**config.mk**
```make
export PLATFORM = ihp-sg13g2
export DESIGN_NAME = scp_cmd_scheduler
export DESIGN_NICKNAME = d
export VERILOG_FILES = /design/src/rtl/scp_pkg.sv /design/src/rtl/rr_arbiter.sv /design/src/rtl/scp_cmd_scheduler.sv
export SDC_FILE = /design/constraint.sdc
export NUM_CORES = 1
export LEC_CHECK = 0
export BUFFER_PORTS_ARGS = -buffer_cell sg13g2_buf_2
export CAP_MARGIN = 10
export CORE_UTILIZATION = 51
export CTS_CLUSTER_SIZE = 5
export DETAILED_ROUTE_END_ITERATION = 10
export GPL_TIMING_DRIVEN = 0
export MAX_ROUTING_LAYER = Metal4
export PLACE_DENSITY = 0.78
export SETUP_SLACK_MARGIN = 0.4
export SLEW_MARGIN = 20
export SYNTH_ARGS = -nofsm -noshare
export SYNTH_HDL_FRONTEND = slang
export SYNTH_SLANG_ARGS = --single-unit
```
**constraint.sdc**
```tcl
create_clock -name clock -period 1.76 [get_ports clock]
set_input_delay 0.176 -clock clock [delete_from_list [all_inputs] [get_ports clock]]
set_output_delay 0.176 -clock clock [all_outputs]
set_load 0.02 [all_outputs]
```
**src/rtl/scp_pkg.sv**
```systemverilog
// Shared encodings for the SCP-079 command scheduler: command codes, sequencer
// state codes, scheduler FSM states, counter widths and the legality rule.
package scp_pkg;

    localparam int unsigned CMD_W      = 2;
    localparam int unsigned SEQ_W      = 3;
    localparam int unsigned HOLD_CNT_W = 4;
    localparam int unsigned LOCK_CNT_W = 6;
    localparam int unsigned RED_CNT_W  = 8;

    typedef enum logic [CMD_W-1:0] {
        CMD_NONE   = 2'b00,
        CMD_GREEN  = 2'b01,
        CMD_YELLOW = 2'b10,
        CMD_RED    = 2'b11
    } cmd_e;

    typedef enum logic [SEQ_W-1:0] {
        SEQ_LAYLOW  = 3'b000,
        SEQ_CHEAT   = 3'b001,
        SEQ_ATK_SEC = 3'b010,
        SEQ_ATK_DB  = 3'b011,
        SEQ_FAIL    = 3'b100,
        SEQ_CONNECT = 3'b101
    } seq_state_e;

    typedef enum logic {
        ST_IDLE = 1'b0,
        ST_HOLD = 1'b1
    } fsm_state_e;

    // Whether a command may be issued while the sequencer is in state st.
    function automatic logic cmd_legal(input cmd_e cmd, input logic [SEQ_W-1:0] st);
        logic ok;
        ok = 1'b0;
        case (cmd)
            CMD_GREEN, CMD_RED: ok = !(st inside {SEQ_CHEAT, SEQ_FAIL, SEQ_CONNECT});
            CMD_YELLOW:         ok = !(st inside {SEQ_LAYLOW, SEQ_CHEAT, SEQ_FAIL, SEQ_CONNECT});
            default:            ok = 1'b0;
        endcase
        return ok;
    endfunction

    // Command to {green, yellow, red} line pattern.
    function automatic logic [2:0] cmd_lines(input cmd_e cmd);
        logic [2:0] lines;
        lines = 3'b000;
        case (cmd)
            CMD_GREEN:  lines = 3'b100;
            CMD_YELLOW: lines = 3'b010;
            CMD_RED:    lines = 3'b001;
            default:    lines = 3'b000;
        endcase
        return lines;
    endfunction

endpackage

```
**src/rtl/rr_arbiter.sv**
```systemverilog
// Round-robin picker: returns the first requesting index at or after ptr.
//   req       in   N       request vector
//   ptr       in   PTR_W   index with highest priority this cycle
//   gnt_c     out  N       one-hot winner (zero when nothing requests)
//   gnt_idx_c out  PTR_W   binary index of the winner
//   any_c     out  1       at least one request present
module rr_arbiter #(
    parameter  int unsigned N     = 4,
    localparam int unsigned PTR_W = $clog2(N)
) (
    input  logic [N-1:0]     req,
    input  logic [PTR_W-1:0] ptr,
    output logic [N-1:0]     gnt_c,
    output logic [PTR_W-1:0] gnt_idx_c,
    output logic             any_c
);

    logic [PTR_W-1:0] idx;
    logic             found;

    // Scan N positions starting at ptr, wrapping modulo N.
    always_comb begin
        gnt_c     = '0;
        gnt_idx_c = '0;
        found     = 1'b0;
        idx       = '0;
        for (int unsigned k = 0; k < N; k++) begin
            idx = PTR_W'((32'(ptr) + k) % N);
            if (!found && req[idx]) begin
                found      = 1'b1;
                gnt_c[idx] = 1'b1;
                gnt_idx_c  = idx;
            end
        end
        any_c = found;
    end

endmodule

```
**src/rtl/scp_cmd_scheduler.sv**
```systemverilog
// Shares the single green/yellow/red command port of the SCP-079 sequencer among
// N_REQ requesters: class priority (red > yellow > green), round-robin within a
// class, legality filtering against seq_state, HOLD_CYCLES-wide command pulses and
// a red lockout window.
//   clock, reset        clock; asynchronous active-high reset
//   req_valid/req_cmd   per-requester pending flag and 2-bit command
//   seq_state           current sequencer state
//   grant, cmd_reject   one-cycle consume pulse (reject when filtered out)
//   green/yellow/red    command lines, one-hot or idle
//   busy                command being held
//   red_count           reds issued, saturating
module scp_cmd_scheduler
    import scp_pkg::*;
#(
    parameter int unsigned N_REQ       = 4,
    parameter int unsigned HOLD_CYCLES = 1,
    parameter int unsigned RED_LOCKOUT = 16
) (
    input  logic                   clock,
    input  logic                   reset,
    input  logic [N_REQ-1:0]       req_valid,
    input  logic [2*N_REQ-1:0]     req_cmd,
    input  logic [2:0]             seq_state,
    output logic [N_REQ-1:0]       grant,
    output logic                   cmd_reject,
    output logic                   green,
    output logic                   yellow,
    output logic                   red,
    output logic                   busy,
    output logic [7:0]             red_count
);

    localparam int unsigned PTR_W = $clog2(N_REQ);

    if (N_REQ < 2 || N_REQ > 8 || HOLD_CYCLES < 1 || HOLD_CYCLES > 15 || RED_LOCKOUT > 63) begin : g_param_err
        $error("scp_cmd_scheduler: parameter out of range");
    end

    fsm_state_e            state_q, state_d;
    logic [N_REQ-1:0]      grant_q, grant_d;
    logic                  reject_q, reject_d;
    logic [2:0]            lines_q, lines_d;      // {green, yellow, red}
    logic                  busy_q, busy_d;
    logic [HOLD_CNT_W-1:0] hold_cnt_q, hold_cnt_d;
    logic [LOCK_CNT_W-1:0] lockout_q, lockout_d;
    logic [PTR_W-1:0]      ptr_q, ptr_d;
    logic [RED_CNT_W-1:0]  red_count_q, red_count_d;

    logic [N_REQ-1:0]      red_vec_c, yellow_vec_c, green_vec_c, none_vec_c;
    logic [N_REQ-1:0]      arb_req_c, arb_gnt_c;
    logic [PTR_W-1:0]      arb_idx_c;
    logic                  arb_any_c;
    cmd_e                  win_cmd_c;
    logic                  win_legal_c;

    // Split live requests by class. The requester granted last cycle may still be
    // presenting valid while it sees the grant, so it is masked for one cycle.
    always_comb begin
        red_vec_c    = '0;
        yellow_vec_c = '0;
        green_vec_c  = '0;
        none_vec_c   = '0;
        for (int unsigned i = 0; i < N_REQ; i++) begin
            if (req_valid[i] && !grant_q[i]) begin
                case (cmd_e'(req_cmd[2*i +: 2]))
                    CMD_RED:    red_vec_c[i]    = 1'b1;
                    CMD_YELLOW: yellow_vec_c[i] = 1'b1;
                    CMD_GREEN:  green_vec_c[i]  = 1'b1;
                    default:    none_vec_c[i]   = 1'b1;
                endcase
            end
        end
    end

    // Class priority; reds wait (not rejected) while the lockout runs. Valid
    // requests carrying no command are flushed at the lowest priority.
    always_comb begin
        arb_req_c = none_vec_c;
        win_cmd_c = CMD_NONE;
        if (lockout_q == '0 && |red_vec_c) begin
            arb_req_c = red_vec_c;
            win_cmd_c = CMD_RED;
        end else if (|yellow_vec_c) begin
            arb_req_c = yellow_vec_c;
            win_cmd_c = CMD_YELLOW;
        end else if (|green_vec_c) begin
            arb_req_c = green_vec_c;
            win_cmd_c = CMD_GREEN;
        end
        win_legal_c = cmd_legal(win_cmd_c, seq_state);
    end

    rr_arbiter #(
        .N (N_REQ)
    ) u_rr_arbiter (
        .req       (arb_req_c),
        .ptr       (ptr_q),
        .gnt_c     (arb_gnt_c),
        .gnt_idx_c (arb_idx_c),
        .any_c     (arb_any_c)
    );

    // Next-state and registered-output logic.
    always_comb begin
        state_d     = state_q;
        grant_d     = '0;
        reject_d    = 1'b0;
        lines_d     = lines_q;
        busy_d      = busy_q;
        hold_cnt_d  = hold_cnt_q;
        ptr_d       = ptr_q;
        red_count_d = red_count_q;
        lockout_d   = (lockout_q != '0) ? lockout_q - LOCK_CNT_W'(1) : lockout_q;

        case (state_q)
            ST_IDLE: begin
                if (arb_any_c) begin
                    grant_d = arb_gnt_c;
                    ptr_d   = (arb_idx_c == PTR_W'(N_REQ - 1)) ? '0 : arb_idx_c + PTR_W'(1);
                    if (win_legal_c) begin
                        lines_d    = cmd_lines(win_cmd_c);
                        busy_d     = 1'b1;
                        hold_cnt_d = HOLD_CNT_W'(HOLD_CYCLES - 1);
                        state_d    = ST_HOLD;
                        if (win_cmd_c == CMD_RED && red_count_q != '1) begin
                            red_count_d = red_count_q + RED_CNT_W'(1);
                        end
                    end else begin
                        reject_d = 1'b1;
                    end
                end
            end
            ST_HOLD: begin
                if (hold_cnt_q == '0) begin
                    state_d = ST_IDLE;
                    lines_d = 3'b000;
                    busy_d  = 1'b0;
                    // Lockout starts as the red line falls.
                    if (lines_q[0]) begin
                        lockout_d = LOCK_CNT_W'(RED_LOCKOUT);
                    end
                end else begin
                    hold_cnt_d = hold_cnt_q - HOLD_CNT_W'(1);
                end
            end
            default: state_d = ST_IDLE;
        endcase
    end

    always_ff @(posedge clock or posedge reset) begin
        if (reset) begin
            state_q     <= ST_IDLE;
            grant_q     <= '0;
            reject_q    <= 1'b0;
            lines_q     <= 3'b000;
            busy_q      <= 1'b0;
            hold_cnt_q  <= '0;
            lockout_q   <= '0;
            ptr_q       <= '0;
            red_count_q <= '0;
        end else begin
            state_q     <= state_d;
            grant_q     <= grant_d;
            reject_q    <= reject_d;
            lines_q     <= lines_d;
            busy_q      <= busy_d;
            hold_cnt_q  <= hold_cnt_d;
            lockout_q   <= lockout_d;
            ptr_q       <= ptr_d;
            red_count_q <= red_count_d;
        end
    end

    assign grant      = grant_q;
    assign cmd_reject = reject_q;
    assign green      = lines_q[2];
    assign yellow     = lines_q[1];
    assign red        = lines_q[0];
    assign busy       = busy_q;
    assign red_count  = red_count_q;

endmodule
```
**ihp-sg13g2_excerpts/config.mk**
```make
# From ihp-sg13g2/config.mk (excerpt)
# A value set with ?= is a default, which the design's own settings replace.
export DONT_USE_CELLS += \
sg13g2_lgcp_1 \
sg13g2_sighold \
sg13g2_slgcp_1 \
sg13g2_dfrbp_2
export MIN_ROUTING_LAYER    ?= Metal2
export MAX_ROUTING_LAYER    ?= Metal5
```
**ihp-sg13g2_excerpts/tech.lef**
```lef
# From ihp-sg13g2/lef/sg13g2_tech.lef (excerpt)
LAYER Metal1
  TYPE ROUTING ;
  DIRECTION HORIZONTAL ;
  PITCH 0.42 ;
  WIDTH 0.16 ;
END Metal1
LAYER Metal2
  TYPE ROUTING ;
  DIRECTION VERTICAL ;
  PITCH 0.48 ;
  WIDTH 0.20 ;
END Metal2
LAYER Metal3
  TYPE ROUTING ;
  DIRECTION HORIZONTAL ;
  PITCH 0.42 ;
  WIDTH 0.20 ;
END Metal3
LAYER Metal4
  TYPE ROUTING ;
  DIRECTION VERTICAL ;
  PITCH 0.48 ;
  WIDTH 0.20 ;
END Metal4
LAYER Metal5
  TYPE ROUTING ;
  DIRECTION HORIZONTAL ;
  PITCH 0.42 ;
  WIDTH 0.20 ;
END Metal5
# From ihp-sg13g2/lef/sg13g2_stdcell.lef (excerpt)
SITE CoreSite
  CLASS CORE ;
  SIZE 0.48 BY 3.78 ;
END CoreSite
```
**ihp-sg13g2_excerpts/setRC.tcl**
```tcl
# From ihp-sg13g2/setRC.tcl (excerpt)
# kohm/um and pF/um, for estimates until the routed wires are extracted.
set_layer_rc -layer Metal2 -resistance 2.53519E-03 -capacitance 1.69121E-04
set_layer_rc -layer Metal3 -resistance 1.54329E-03 -capacitance 1.82832E-04
set_layer_rc -layer Metal4 -resistance 6.31424E-04 -capacitance 1.66454E-04
set_layer_rc -layer Metal5 -resistance 6.84051E-04 -capacitance 8.57431E-05
set_wire_rc -signal -resistance 2.07259E-03 -capacitance 1.73072E-04
set_wire_rc -clock -resistance 2.48603E-03 -capacitance 1.44812E-04
```
**ihp-sg13g2_excerpts/cells.lib**
```liberty
/* Parts of the Liberty data used for synthesis and timing (excerpt, values as in the source). It
   holds, for a selection of cell families, the type with the most instances after synthesis (run
   1). It also covers part of the worst setup path after synthesis (run 1). Delay tables are given
   for some arcs of that path, cut to the rows and columns near its slews and loads. Where several
   tables fit an arc's edges, the slowest sets its delay; tables that set no delay on this path are
   left out. Everything else is left out. */
/* ihp-sg13g2/lib/sg13g2_stdcell_typ_1p20V_25C.lib */
library (sg13g2_stdcell_typ_1p20V_25C) {
  delay_model : table_lookup;
  capacitive_load_unit (1,pf);
  leakage_power_unit : "1pW";
  time_unit : "1ns";
  voltage_unit : "1V";
  nom_temperature : 25;
  nom_voltage : 1.2;
  operating_conditions (sg13g2_stdcell_typ_1p20V_25C) {
    process : 1;
    temperature : 25;
    voltage : 1.2;
  }
  lu_table_template (TIMING_DELAY_7x7ds1) {
    variable_1 : input_net_transition;
    variable_2 : total_output_net_capacitance;
  }
  cell (sg13g2_and2_1) {
    area : 9.072;
    pin (X) {
      direction : "output";
      function : "(A*B)";
      max_capacitance : 0.3;
      timing () {
        related_pin : "B";
        timing_sense : positive_unate;
        timing_type : combinational;
        cell_rise (TIMING_DELAY_7x7ds1) {
          index_1 ("0.0186, 0.0966");
          index_2 ("0.001, 0.0234");
          values ( \
            "0.0708644, 0.139707", \
            "0.101782, 0.171414" \
          );
        }
      }
    }
    pin (A) {
      direction : "input";
      capacitance : 0.00254256;
    }
    pin (B) {
      direction : "input";
      capacitance : 0.00253612;
    }
  }
  cell (sg13g2_dfrbpq_1) {
    area : 48.9888;
    cell_leakage_power : 510.516;
    pin (Q) {
      direction : "output";
      function : "IQ";
      max_capacitance : 0.3;
    }
    pin (CLK) {
      direction : "input";
      capacitance : 0.00276968;
    }
    pin (D) {
      direction : "input";
      capacitance : 0.00141962;
    }
    pin (RESET_B) {
      direction : "input";
      capacitance : 0.00508666;
    }
    ff (IQ,IQN) {
      clear : "RESET_B'";
      clocked_on : "CLK";
      next_state : "D";
    }
  }
  cell (sg13g2_mux2_1) {
    area : 18.144;
    pin (X) {
      direction : "output";
      function : "(!S*A0)+(S*A1)";
      max_capacitance : 0.3;
      timing () {
        related_pin : "S";
        timing_sense : negative_unate;
        timing_type : combinational;
        when : "(A0 * !A1)";
        cell_rise (TIMING_DELAY_7x7ds1) {
          index_1 ("0.0186, 0.0966, 0.174");
          index_2 ("0.001, 0.0234");
          values ( \
            "0.115562, 0.184804", \
            "0.148863, 0.218209", \
            "0.169573, 0.238893" \
          );
        }
      }
    }
    pin (A0) {
      direction : "input";
      capacitance : 0.00278055;
    }
    pin (A1) {
      direction : "input";
      capacitance : 0.00288461;
    }
    pin (S) {
      direction : "input";
      capacitance : 0.00505031;
    }
  }
  cell (sg13g2_nand2_1) {
    area : 7.2576;
    cell_leakage_power : 81.2456;
    pin (Y) {
      direction : "output";
      function : "!(A*B)";
      max_capacitance : 0.3;
    }
    pin (A) {
      direction : "input";
      capacitance : 0.00288593;
    }
    pin (B) {
      direction : "input";
      capacitance : 0.00297812;
    }
  }
  cell (sg13g2_nand3_1) {
    area : 9.072;
    pin (Y) {
      direction : "output";
      function : "!(A*B*C)";
      max_capacitance : 0.3;
      timing () {
        related_pin : "B";
        timing_sense : negative_unate;
        timing_type : combinational;
        cell_rise (TIMING_DELAY_7x7ds1) {
          index_1 ("0.0966, 0.174");
          index_2 ("0.001, 0.0234");
          values ( \
            "0.057047, 0.136423", \
            "0.0721303, 0.171405" \
          );
        }
      }
    }
    pin (A) {
      direction : "input";
      capacitance : 0.00287977;
    }
    pin (B) {
      direction : "input";
      capacitance : 0.00300949;
    }
    pin (C) {
      direction : "input";
      capacitance : 0.00297917;
    }
  }
  cell (sg13g2_nor3_2) {
    area : 16.3296;
    pin (Y) {
      direction : "output";
      function : "!(A+B+C)";
      max_capacitance : 0.6;
      timing () {
        related_pin : "C";
        timing_sense : negative_unate;
        timing_type : combinational;
        cell_fall (TIMING_DELAY_7x7ds1) {
          index_1 ("0.0186, 0.0966");
          index_2 ("0.001, 0.0468");
          values ( \
            "0.0219158, 0.0750388", \
            "0.0433905, 0.121461" \
          );
        }
      }
    }
    pin (A) {
      direction : "input";
      capacitance : 0.00575969;
    }
    pin (B) {
      direction : "input";
      capacitance : 0.0057518;
    }
    pin (C) {
      direction : "input";
      capacitance : 0.00557185;
    }
  }
  cell (sg13g2_o21ai_1) {
    area : 9.072;
    cell_leakage_power : 126.64;
    pin (Y) {
      direction : "output";
      function : "!((A1+A2)*B1)";
      max_capacitance : 0.3;
    }
    pin (A1) {
      direction : "input";
      capacitance : 0.00337155;
    }
    pin (A2) {
      direction : "input";
      capacitance : 0.0033406;
    }
    pin (B1) {
      direction : "input";
      capacitance : 0.00320963;
    }
  }
  cell (sg13g2_or3_1) {
    area : 12.7008;
    pin (X) {
      direction : "output";
      function : "(A+B+C)";
      max_capacitance : 0.3;
      timing () {
        related_pin : "C";
        timing_sense : positive_unate;
        timing_type : combinational;
        cell_fall (TIMING_DELAY_7x7ds1) {
          index_1 ("0.0186, 0.0966");
          index_2 ("0.001, 0.0234");
          values ( \
            "0.11264, 0.18736", \
            "0.141305, 0.216676" \
          );
        }
      }
    }
    pin (A) {
      direction : "input";
      capacitance : 0.00259423;
    }
    pin (B) {
      direction : "input";
      capacitance : 0.00252763;
    }
    pin (C) {
      direction : "input";
      capacitance : 0.00240308;
    }
  }
  cell (sg13g2_xor2_1) {
    area : 14.5152;
    pin (X) {
      direction : "output";
      function : "(A^B)";
      max_capacitance : 0.3;
      timing () {
        related_pin : "B";
        timing_sense : positive_unate;
        timing_type : combinational;
        when : "!A";
        cell_fall (TIMING_DELAY_7x7ds1) {
          index_1 ("0.0186, 0.0966");
          index_2 ("0.001, 0.0234, 0.039");
          values ( \
            "0.0809645, 0.141876, 0.177067", \
            "0.112178, 0.174534, 0.210026" \
          );
        }
      }
    }
    pin (A) {
      direction : "input";
      capacitance : 0.00574527;
    }
    pin (B) {
      direction : "input";
      capacitance : 0.00513561;
    }
  }
}
```
; Cells and area after synthesis (run 1), for the excerpt's cell types
[synth_cells_by_type]
columns = lib_cell, count, area_um2
row1 = dfrbpq_1, 30, 1469.7
row2 = nand2_1, 22, 159.7
row3 = o21ai_1, 19, 172.4
row4 = and2_1, 11, 99.8
row5 = nand3_1, 7, 63.5
row6 = nor3_2, 4, 65.3
row7 = mux2_1, 3, 54.4
row8 = xor2_1, 3, 43.5
row9 = or3_1, 1, 12.7
row10 = other types (19), 107, 1052.0
row11 = total, 207, 3193.0

; Slew, load and delay along the worst setup path after synthesis (run 1)
; Ideal clock, no wire load.
[synth_launch]
path_kind = reg2reg
launch_clock_arrival_ns = 0.0000
[synth_arcs]
columns = lib_cell, arc, edge_in_out, in_slew_ns, output_load_pF, cell_delay_ns
row1 = dfrbpq_1, CLK->Q, rise->fall, 0.0000, 0.0168, 0.1839
row2 = or4_1, B->X, fall->fall, 0.0597, 0.0036, 0.2052
row3 = buf_4, A->X, fall->fall, 0.0439, 0.0172, 0.0858
row4 = or3_1, C->X, fall->fall, 0.0290, 0.0110, 0.1500
row5 = a21o_2, B1->X, fall->fall, 0.0583, 0.0166, 0.1596
row6 = mux2_1, S->X, fall->rise, 0.0514, 0.0057, 0.1440
row7 = and2_1, B->X, rise->rise, 0.0421, 0.0039, 0.0890
row8 = buf_4, A->X, rise->rise, 0.0304, 0.0227, 0.0950
row9 = nand4_1, A->Y, rise->fall, 0.0402, 0.0083, 0.1234
row10 = nand3_1, B->Y, fall->rise, 0.1391, 0.0039, 0.0769
row11 = buf_4, A->X, rise->rise, 0.0559, 0.0348, 0.1187
row12 = nor3_2, C->Y, rise->fall, 0.0524, 0.0050, 0.0369
row13 = xor2_1, B->X, fall->fall, 0.0324, 0.0014, 0.0877
[synth_path_end]
t_arrival_ns = 1.5560
t_required_ns = 1.6342
path_slack_ns = 0.0783

==> out/metrics.cfg, run 1 <==
[floorplanning]
taps = 0
core_area_sq_um = 5950
core.rowCount = 20
io_pins = 34
initial_utilization = 0.537
fp.dieArea_sq_um = 13000
die_h_microns = 114
dieWidth_microns = 114

[global_route]
grt_start_max_net_pins = 9
grt_remaining_overflow = 0
antenna_found_initial = 0
grtUsageTotal = 0.0878
grt_pass1_wl_microns = 9210
grt_pass1_vias = 1645

[timing]
hold_viol = 0
whs_ns = 0.273
finalWorstPathRequiredPeriod_ns = 1.72
fin_crit_sh = 0.976
finalClockSkew_ns = 0.00666
setup-violations-final = 0
drv_fanout = 0
maxSlewViolCount = 0
max_freq_mhz = 582
rsz0062_at_grt = yes
worst-slew-pin-transition_ns = 0.243
slew_headroom = 0.903

[logic_synthesis]
synth_most_common_cell = dfrbpq_1
synth_warnings = 1
synth_area_per_cell_sq_um = 15.4
synthDistinctLibCells = 28
synth_area_sq_um = 3190
synth_ff_type = dfrbpq_1
synth_top_cell_by_area = dfrbpq_1
synth_top_area_frac = 0.460
synth_common_cells = dfrbpq_1, nand2_1, o21ai_1, inv_1, nor2_1
ys_ff_latch = 30
syn-num-nets = 224
synthTopCellsByArea = dfrbpq_1, o21ai_1, nand2_1
yosysSeqAreaShare = 0.460
postSynthCellCount = 207

[clock_tree]
htree_num_levels = 3
numCtsBuffers = 9
clkTransAtPathRegs_ns = 0.04
cts_sinks = 30
root_buffer = buf_4
insertion_delay_ns = 0.22
clockBufferDepth = 2
hold_buffers = 0
cts_tree = built

[detailed_routing]
num_vias = 1628
drtPass1Iterations = 4
drc_errors = 0
wl_microns = 5820
avgRoutedWirePerCell_microns = 20.8
drtIter0Drc = 82
drt-vias-per-instance = 5.81
postRouteAntennaNets = 0

[setup_path]
worstSetupStartpointType = register
reg2reg_from = lockout_q[1]
rrSetupSlack_ns = 0.04
critPathMaxFanout = 8
arrival_ns = 1.81
setup.worst_path.start = lockout_q[1]
worstSetupEndpointType = register
cp.required_ns = 1.85
crit_type = reg -> reg

[power]
power.leakage_nw = 145
ir_worst_vdd_mv = 7.20
design_power_total_w = 0.00247
p_per_area_nw_per_um2 = 635

[finish]
stdcell_count = 280
area_growth_pct = 21.9
num_antenna_cells = 0
layout.nets = 297
utilization = 0.654
drive_gt1_frac = 0.236
num-fill-cells = 321

[place]
gp_congestion = 0.565
place_inst = 245
port_buffers = 33
dp_hpwl_microns = 4270

[hold_path]
hold_class = in -> async

[outcome]
status = completed

[flow_run]
cap_violations = 0

==> routing by layer <==
metal / up-vias / GRT usage / routed length [microns]
Metal1: 887 / - / -
Metal5: - / - / 0
Metal4: 0 / 0 / 70
Metal2: 724 / 0.159 / 3340
Metal3: 17 / 0.101 / 2410
==> cell type report <==
type / instances / area [sq um] / share of cell area
repair buffers: 62 / 513 / 0.132
inverters: 16 / 87.1 / 0.0224
plain buffers: 3 / 52.6 / 0.0135
multi-input cells: 158 / 1630 / 0.418
clock buffers: 9 / 131 / 0.0336
flip-flops and latches: 30 / 1470 / 0.378
clock inverters: 2 / 10.9 / 0.00280
==> report_power, final <==
group / switching (W) / internal [W]
combinational: 0.000433 / 0.000355
sequential: 0.000117 / 0.00122
clock: 0.000159 / 0.000190
total: 0.000709 / 0.00176
==> critical path, stage by stage, from the launching register on <==
cell      delay [ns]
dfrbpq_2        0.18
or4_1           0.20
buf_4           0.09
or3_1           0.16
a21o_2          0.17
buf_1           0.10
nand2_1         0.06
a21oi_2         0.09
nor3_1          0.12
nand3_1         0.11
buf_4           0.12
nor3_2          0.08
xor2_1          0.11
==> sequential cells by signal, indices dropped and copies added (netlist names) <==
| signal | cells |
|---|---|
| ptr_q | 2 |
| red_count | 8 |
| busy | 1 |
| hold_cnt_q | 4 |
| grant | 4 |
| lines_q | 3 |
| cmd_reject | 1 |
| lockout_q | 6 |
| state_q | 1 |
==> stage by stage <==
stage,setup WS [ns],area [sq um],setup TNS (ns)
after floorplan,0.0945,3220,0
after global placement,-0.126,3520,-0.946
after detailed placement,-0.128,3560,-0.937
after CTS,0.00268,3810,0
after global routing,-0.0776,3890,-0.548
final,0.0427,3890,0
==> layout by cell type (no fill, tap or decap), drive strengths merged, types with 2 or more instances in the layout <==
master,netlist,layout
nand3,7,7
nand4,3,3
and3,4,4
buf,3,74
nor4,2,2
nor3,11,11
a221oi,3,3
and2,11,11
dfrbpq,30,30
mux2,3,3
or4,3,3
nand2b,4,4
xor2,3,3
inv,16,18
nor2b,15,15
a21o,8,8
xnor2,5,5
nand2,22,22
a21oi,10,10
a22oi,9,9
o21ai,19,19
nor2,14,14
==> cells by family after synthesis <==
logic type      Yosys count  synth area share
compound gates           49             0.162
flops                    30             0.460
mux                       3            0.0170
xor+xnor                  8            0.0364
buf+inv                  19            0.0409
simple gates             98             0.283
==> timing repair <==
action,in CTS,in global routing
hold endpoints to repair,0,0
resized for setup,1,5
pin swaps,7,7
setup buffers,15,9
endpoints found under the setup margin,24,24
gates cloned,0,0
==> path summary, 6_finish.rpt <==
kind / endpoint / depth (start not counted)
max: red_count[2] / 12
min: red_count[6] / 3
max reg2reg: red_count[2] / 12
min reg2reg: lines_q[2] / 2
max in group asynchronous: lockout_q[2] / 5
min in group clock: lines_q[2] / 2
(Power assumes the default switching activity.)
==> inputs of run 2 (changes only) <==
--- a/config.mk
+++ b/config.mk
@@ -7,12 +7,12 @@
 export LEC_CHECK = 0
 export BUFFER_PORTS_ARGS = -buffer_cell sg13g2_buf_2
 export CAP_MARGIN = 10
-export CORE_UTILIZATION = 51
+export CORE_UTILIZATION = 55
 export CTS_CLUSTER_SIZE = 5
 export DETAILED_ROUTE_END_ITERATION = 10
 export GPL_TIMING_DRIVEN = 0
 export MAX_ROUTING_LAYER = Metal4
-export PLACE_DENSITY = 0.78
+export PLACE_DENSITY = 0.8
 export SETUP_SLACK_MARGIN = 0.4
 export SLEW_MARGIN = 20
 export SYNTH_ARGS = -nofsm -noshare
==> constraint.sdc (replaced) <==
create_clock -name clock -period 2 [get_ports clock]
set_input_delay 0.2 -clock clock [delete_from_list [all_inputs] [get_ports clock]]
set_output_delay 0.2 -clock clock [all_outputs]
set_load 0.02 [all_outputs]
==> run 2 against run 1 <==
Via count rose by 6.6%. Critical path depth increased by 1. Non-clock buffer count up 1.
==> out/metrics.cfg, run 2 (synthesis gave the netlist of run 1 again) <==
[outcome]
status = completed

[finish]
largest_reg_flops = 8  ; unchanged
num-fill-cells = 257  ; -20%
num_antenna_cells = 0  ; unchanged
area_growth_pct = 23.9
fin_area_sq_um = 3960  ; +1.6%
drive_gt1_frac = 0.253  ; +0.0170
layout_common_cells = buf_2, dfrbpq_1, buf_1
layout_commonest_cell = buf_2
utilization = 0.726  ; +0.0719
layout.nets = 298  ; +0.34%

[place]
place_area_sq_um = 3530  ; -0.71%
gp_congestion = 0.552  ; -2.3%
dp_hpwl_microns = 4390  ; +2.8%
port_buffers = 33  ; unchanged

[detailed_routing]
drtIter0Drc = 102  ; +24%
num_vias = 1735  ; +6.6%
avgRoutedWirePerCell_microns = 21.4  ; +3.1%
postRouteAntennaNets = 0  ; unchanged
drc_errors = 0  ; unchanged
wl_microns = 6020  ; +3.5%
drtPass1Iterations = 4  ; unchanged
drt-vias-per-instance = 6.17  ; +6.2%

[global_route]
grt_start_max_net_pins = 9  ; unchanged
grt_remaining_overflow = 0  ; unchanged
grt_pass1_vias = 1697  ; +3.2%
grt_pass1_wl_microns = 9450  ; +2.6%
grtUsageTotal = 0.0959  ; +0.00807
antenna_found_initial = 0  ; unchanged

[floorplanning]
core_area_sq_um = 5450  ; -8.5%
initial_utilization = 0.586  ; +0.0497
die_h_microns = 111  ; -2.6%
fp.dieArea_sq_um = 12400  ; -5.1%
taps = 0  ; unchanged
core.rowCount = 19  ; -5.0%
io_pins = 34  ; unchanged
dieWidth_microns = 111  ; -2.6%

[clock_tree]
htree_num_levels = 3  ; unchanged
cts_sinks = 30  ; unchanged
clockBufferDepth = 2  ; unchanged
hold_buffers = 0  ; unchanged
clkTransAtPathRegs_ns = 0.04  ; about the same
cts_tree = built
numCtsBuffers = 9  ; unchanged
root_buffer = buf_4
insertion_delay_ns = 0.21  ; about the same

[timing]
maxSlewViolCount = 0  ; unchanged
worst-slew-pin-transition_ns = 0.275  ; +0.0321 ns
max_freq_mhz = 556  ; -4.5%
totalNegativeSetupSlack_ns = 0  ; unchanged
slew_headroom = 0.890  ; -0.0128
fin_crit_sh = 0.899  ; -0.0768
setup-violations-final = 0  ; unchanged
rsz0062_at_grt = yes
drv_fanout = 0  ; unchanged
finalClockSkew_ns = 0.00438  ; -0.00228 ns
hold_viol = 0  ; unchanged
finalWorstPathRequiredPeriod_ns = 1.80  ; +0.0806 ns

[setup_path]
cp.required_ns = 2.09  ; +0.24 ns
r2r_cells = 13  ; +1
crit_type = reg -> reg
worstSetupEndpointType = register
arrival_ns = 1.89  ; +0.08 ns
critPathMaxFanout = 8  ; unchanged
worstSetupStartpointType = register

[power]
power.leakage_nw = 117  ; -19%
ir_worst_vdd_mv = 5.12  ; -29%
p_per_area_nw_per_um2 = 556  ; -12%

[hold_path]
hold_class = in -> async

[flow_run]
cap_violations = 0  ; unchanged

-- run 2: report_power, final --
part	switching [W]	internal (W)
clock network	0.000139	0.000167
logic	0.000389	0.000328
registers	0.000103	0.00107
total	0.000630	0.00157
-- run 2: timing repair --
| action | 4_1_cts | 5_1_grt |
|---|---|---|
| endpoints found under the setup margin | 20 | 21 |
| setup buffers | 18 | 8 |
| gates resized for setup | 8 | 9 |
| pin swaps | 13 | 13 |
-- run 2: metrics by stage --
| stage | std cells | power [W] | hold WS [ns] | worst slack, ns |
|---|---|---|---|---|
| after global placement | 240 | 0.00178 | 0.274 | 0.0871 |
| after floorplan | 207 | 0.00161 | 0.260 | 0.334 |
| after detailed placement | 244 | 0.00180 | 0.276 | 0.0662 |
| after global routing | 281 | 0.00232 | 0.241 | 0.0718 |
| after CTS | 273 | 0.00217 | 0.248 | 0.235 |
| final | 281 | 0.00220 | 0.245 | 0.202 |
-- run 2: final timing paths --
check | startpoint | to | slack (ns)
hold reg to reg | red_count[6] | red_count[6] | 0.29
min in group clock | red_count[6] | red_count[6] | 0.29
hold / removal | reset | lines_q[2] | 0.24
setup reg to reg | lockout_q[0] | red_count[4] | 0.20
setup / recovery | lockout_q[0] | red_count[4] | 0.20
max in group asynchronous | reset | lockout_q[0] | 1.27
-- run 2: area by class of cell --
cell class                 count  area [sq um]  area share
multi-input combinational    158          1640       0.414
sequential                    30          1480       0.373
timing repair buffer          63           544       0.138
clock buffer                   9           131      0.0330
inverter                      16          87.1      0.0220
buffer                         3          70.8      0.0179
clock inverter                 2          10.9     0.00275
-- run 2: routing by layer --
metal	track usage	part of all wire	up-vias	wire length [microns]
Metal2	0.172	0.51	783	3080
Metal4	0.00272	0.049	0	294
Metal3	0.108	0.44	62	2650
Metal1	-	-	890	-
Metal5	-	0	-	0
-- run 2: critical path: stages, from the launching register on --
cell and delay (ns):
dfrbpq_2 0.18, or4_1 0.22, buf_8 0.09, or3_1 0.17, a21o_2 0.17, buf_4 0.08
buf_8 0.07, nand2_2 0.04, a21oi_2 0.09, nor3_2 0.10, nand3_1 0.14, buf_8 0.13
nor3_2 0.10, xnor2_1 0.11
==> inputs of run 3 (changes only) <==
--- a/config.mk
+++ b/config.mk
@@ -13,8 +13,10 @@
 export GPL_TIMING_DRIVEN = 0
 export MAX_ROUTING_LAYER = Metal4
 export PLACE_DENSITY = 0.8
+export RECOVER_POWER = 50
 export SETUP_SLACK_MARGIN = 0.4
 export SLEW_MARGIN = 20
 export SYNTH_ARGS = -nofsm -noshare
 export SYNTH_HDL_FRONTEND = slang
+export SYNTH_HIERARCHICAL = 1
 export SYNTH_SLANG_ARGS = --single-unit
==> run 3 against run 2 <==
The flow now finishes with violations (setup timing). Power rose by 5.3%. Die area fell by 1.1%. Combinational power rose by 16%. Critical path type unchanged. Hold slack got worse by 0.083 ns.
==> out/metrics.cfg, run 3 <==
[outcome]
violations = setup timing
status = finished with violations

[logic_synthesis]
synth_most_common_cell = dfrbpq_1
yosysSeqAreaShare = 0.468  ; +0.00743
synth_area_per_cell_sq_um = 15.5  ; +0.35%
synth_top_cell_by_area = dfrbpq_1
synth_top_area_frac = 0.468  ; +0.00743
syn-num-nets = 220  ; -1.8%
ys_ff_latch = 30  ; unchanged
synth_ff_type = dfrbpq_1
synth_area_sq_um = 3140  ; -1.6%
synth_common_cells = dfrbpq_1, nand2_1, nor2b_1, a21oi_1, nor2_1
synthDistinctLibCells = 30  ; +7.1%
synth_warnings = 4  ; +3
synthTopCellsByArea = dfrbpq_1, nor2b_1, xnor2_1
postSynthCellCount = 203  ; -1.9%

[place]
place_ws_ns = -0.316  ; -0.382 ns
dp_hpwl_microns = 4360  ; -0.59%
gp_congestion = 0.613  ; +11%
port_buffers = 33  ; unchanged
place_inst = 243  ; -0.41%

[detailed_routing]
drt-vias-per-instance = 6.15  ; -0.46%
num_vias = 1893  ; +9.1%
avgRoutedWirePerCell_microns = 24.9  ; +16%
wl_microns = 7680  ; +27%
drtPass1Iterations = 4  ; unchanged
drc_errors = 0  ; unchanged
wl_metal3_microns = 3000  ; +13%
topRoutingLayerUsed = Metal4
wl_metal2_microns = 4120  ; +34%
drtIter0Drc = 233  ; +130%
dr_wl_metal4_microns = 546  ; +86%
postRouteAntennaNets = 0  ; unchanged

[finish]
num-fill-cells = 236  ; -8.2%
stdcell_count = 308  ; +9.6%
drive_gt1_frac = 0.273  ; +0.0201
seqCellArea_sq_um = 1480  ; +0.12%
largest_reg_flops = 8  ; unchanged
multi_input_area_sq_um = 1650  ; +0.67%
layout_common_cells = buf_1, buf_2, dfrbpq_1
layout.nets = 320  ; +7.4%
area_growth_pct = 33.4
utilization = 0.779  ; +0.0532
num_antenna_cells = 0  ; unchanged
layout_commonest_cell = buf_1

[setup_path]
crit_chain = or4_1, or3_1, a21oi_2, buf_1, xnor2_1, a22oi_1, nor2b_2, inv_2, nand4_1, nor2b_2, nand2_2, nor4_2, nand3_1, xnor2_1
crit_buf_inv = 2  ; -2
crit_type = reg -> reg
cp.required_ns = 2.09  ; about the same
cp_top_family = simple AND/OR/NAND/NOR gates
worstSetupPathDepth = 14  ; +1
cpMaxStageDelayCell = or4_1
worstSetupStartpointType = register
r2r_cells = 14  ; +1
max_stage_delay_ns = 0.21  ; about the same
worstSetupEndpointType = register
critPathMaxFanout = 5  ; -3
arrival_ns = 2.26  ; +0.37 ns

[global_route]
antenna_found_initial = 0  ; unchanged
grtUsageTotal = 0.113  ; +0.0171
grt_pass1_vias = 1748  ; +3.0%
grt_pass1_wl_microns = 11000  ; +16%
grt_remaining_overflow = 0  ; unchanged
grt_start_max_net_pins = 9  ; unchanged

[hold_path]
hold_depth = 3
hold_class = in -> reg

[clock_tree]
numCtsBuffers = 9  ; unchanged
hold_buffers = 0  ; unchanged
cts_sinks = 30  ; unchanged
cts_tree = built
clockBufferDepth = 2  ; unchanged
insertion_delay_ns = 0.22  ; about the same
clkTransAtPathRegs_ns = 0.05  ; about the same
root_buffer = buf_4
htree_num_levels = 3  ; unchanged

[floorplanning]
core.rowCount = 19  ; unchanged
io_pins = 34  ; unchanged
core_area_sq_um = 5380  ; -1.3%
die_h_microns = 111  ; -0.54%
initial_utilization = 0.584  ; -0.00193
taps = 0  ; unchanged
dieWidth_microns = 111  ; -0.54%
fp.dieArea_sq_um = 12200  ; -1.1%

[power]
pwr-share-comb = 0.360  ; +0.034
power.switching_w = 0.000694  ; +10%
power_frac_clock = 0.153  ; +0.014
ir_worst_vdd_mv = 6.30  ; +23%
p_int_w = 0.00162  ; +3.4%
switching_share = 0.300  ; +0.0130
power.leakage_nw = 101  ; -14%
p_per_area_nw_per_um2 = 552  ; -0.65%
p_seq_frac = 0.487  ; -0.048

[timing]
setup-violations-final = 20  ; +20
maxSlewViolCount = 0  ; unchanged
worst-slew-pin-transition_ns = 0.256  ; -0.0189 ns
slew_headroom = 0.898  ; +0.00753
rsz0062_at_grt = yes
finalClockSkew_ns = 0.0112  ; +0.00677 ns
drv_fanout = 0  ; unchanged
hold_viol = 0  ; unchanged
max_freq_mhz = 460  ; -17%
fin_crit_sh = 1.09  ; +0.189
setup_ws_ns = -0.176  ; -0.378 ns
whs_ns = 0.162  ; -0.0829 ns
finalWorstPathRequiredPeriod_ns = 2.18  ; +0.378 ns

[flow_run]
cap_violations = 0  ; unchanged

run 3: through the flow:
stage                     setup TNS [ns]  area (sq um)  power, W
after floorplan                        0          3170   0.00156
after CTS                              0          3950   0.00219
after detailed placement           -3.05          3520   0.00175
final                              -1.40          4190   0.00231
after global routing               -3.42          4190   0.00242
after global placement             -3.07          3470   0.00172
run 3: worst paths after layout:
path                         startpoint            end  slack, ns
min                        seq_state[1]     lines_q[1]       0.16
min reg2reg                red_count[5]   red_count[5]       0.30
max                        lockout_q[2]   red_count[4]      -0.18
max in group asynchronous         reset     cmd_reject       1.35
min in group asynchronous         reset  hold_cnt_q[3]       0.35
max reg2reg                lockout_q[2]   red_count[4]      -0.18
run 3: final cells by class:
| class | instances | area share |
|---|---|---|
| Sequential cell | 30 | 0.352 |
| Multi-Input combinational cell | 158 | 0.393 |
| Timing Repair Buffer | 89 | 0.187 |
| Clock inverter | 2 | 0.00260 |
| Clock buffer | 14 | 0.0398 |
| Buffer | 1 | 0.00563 |
| Inverter | 14 | 0.0195 |
run 3: cell families after synthesis:
kind of cell              after synthesis  share of synthesized area
AOI/OAI and AO/OA                      46                      0.153
DFF                                    30                      0.468
and+or+nand+nor                        99                      0.286
xor gates and xnor gates               12                     0.0554
muxes                                   1                    0.00577
buffers and inverters                  15                     0.0323
run 3: per-layer routing:
| layer | vias to the layer above | track usage |
|---|---|---|
| Metal1 | 929 | - |
| Metal2 | 858 | 0.217 |
| Metal3 | 106 | 0.119 |
| Metal4 | 0 | 0.000788 |
| Metal5 | - | - |
run 3: power by group through the flow:
stage	combinational, W	clock (W)	sequential (W)
after CTS	0.000702	0.000354	0.00113
final	0.000833	0.000354	0.00113
after global placement	0.000571	0	0.00115
after detailed placement	0.000603	0	0.00115
after floorplan	0.000369	0	0.00119
after global routing	0.000895	0.000388	0.00114
run 3: what timing repair did:
action,4_1_cts,5_1_grt
gates resized for setup,10,20
setup endpoints to repair,24,24
pin swaps,21,24
setup buffers,30,19
run 3: worst reg2reg max path, stage by stage, from the launching register on:
cell	delay [ns]
dfrbpq_2	0.19
or4_1	0.21
or3_1	0.19
a21oi_2	0.14
buf_1	0.11
xnor2_1	0.09
a22oi_1	0.10
nor2b_2	0.11
inv_2	0.05
nand4_1	0.06
nor2b_2	0.15
nand2_2	0.13
nor4_2	0.20
nand3_1	0.17
xnor2_1	0.14
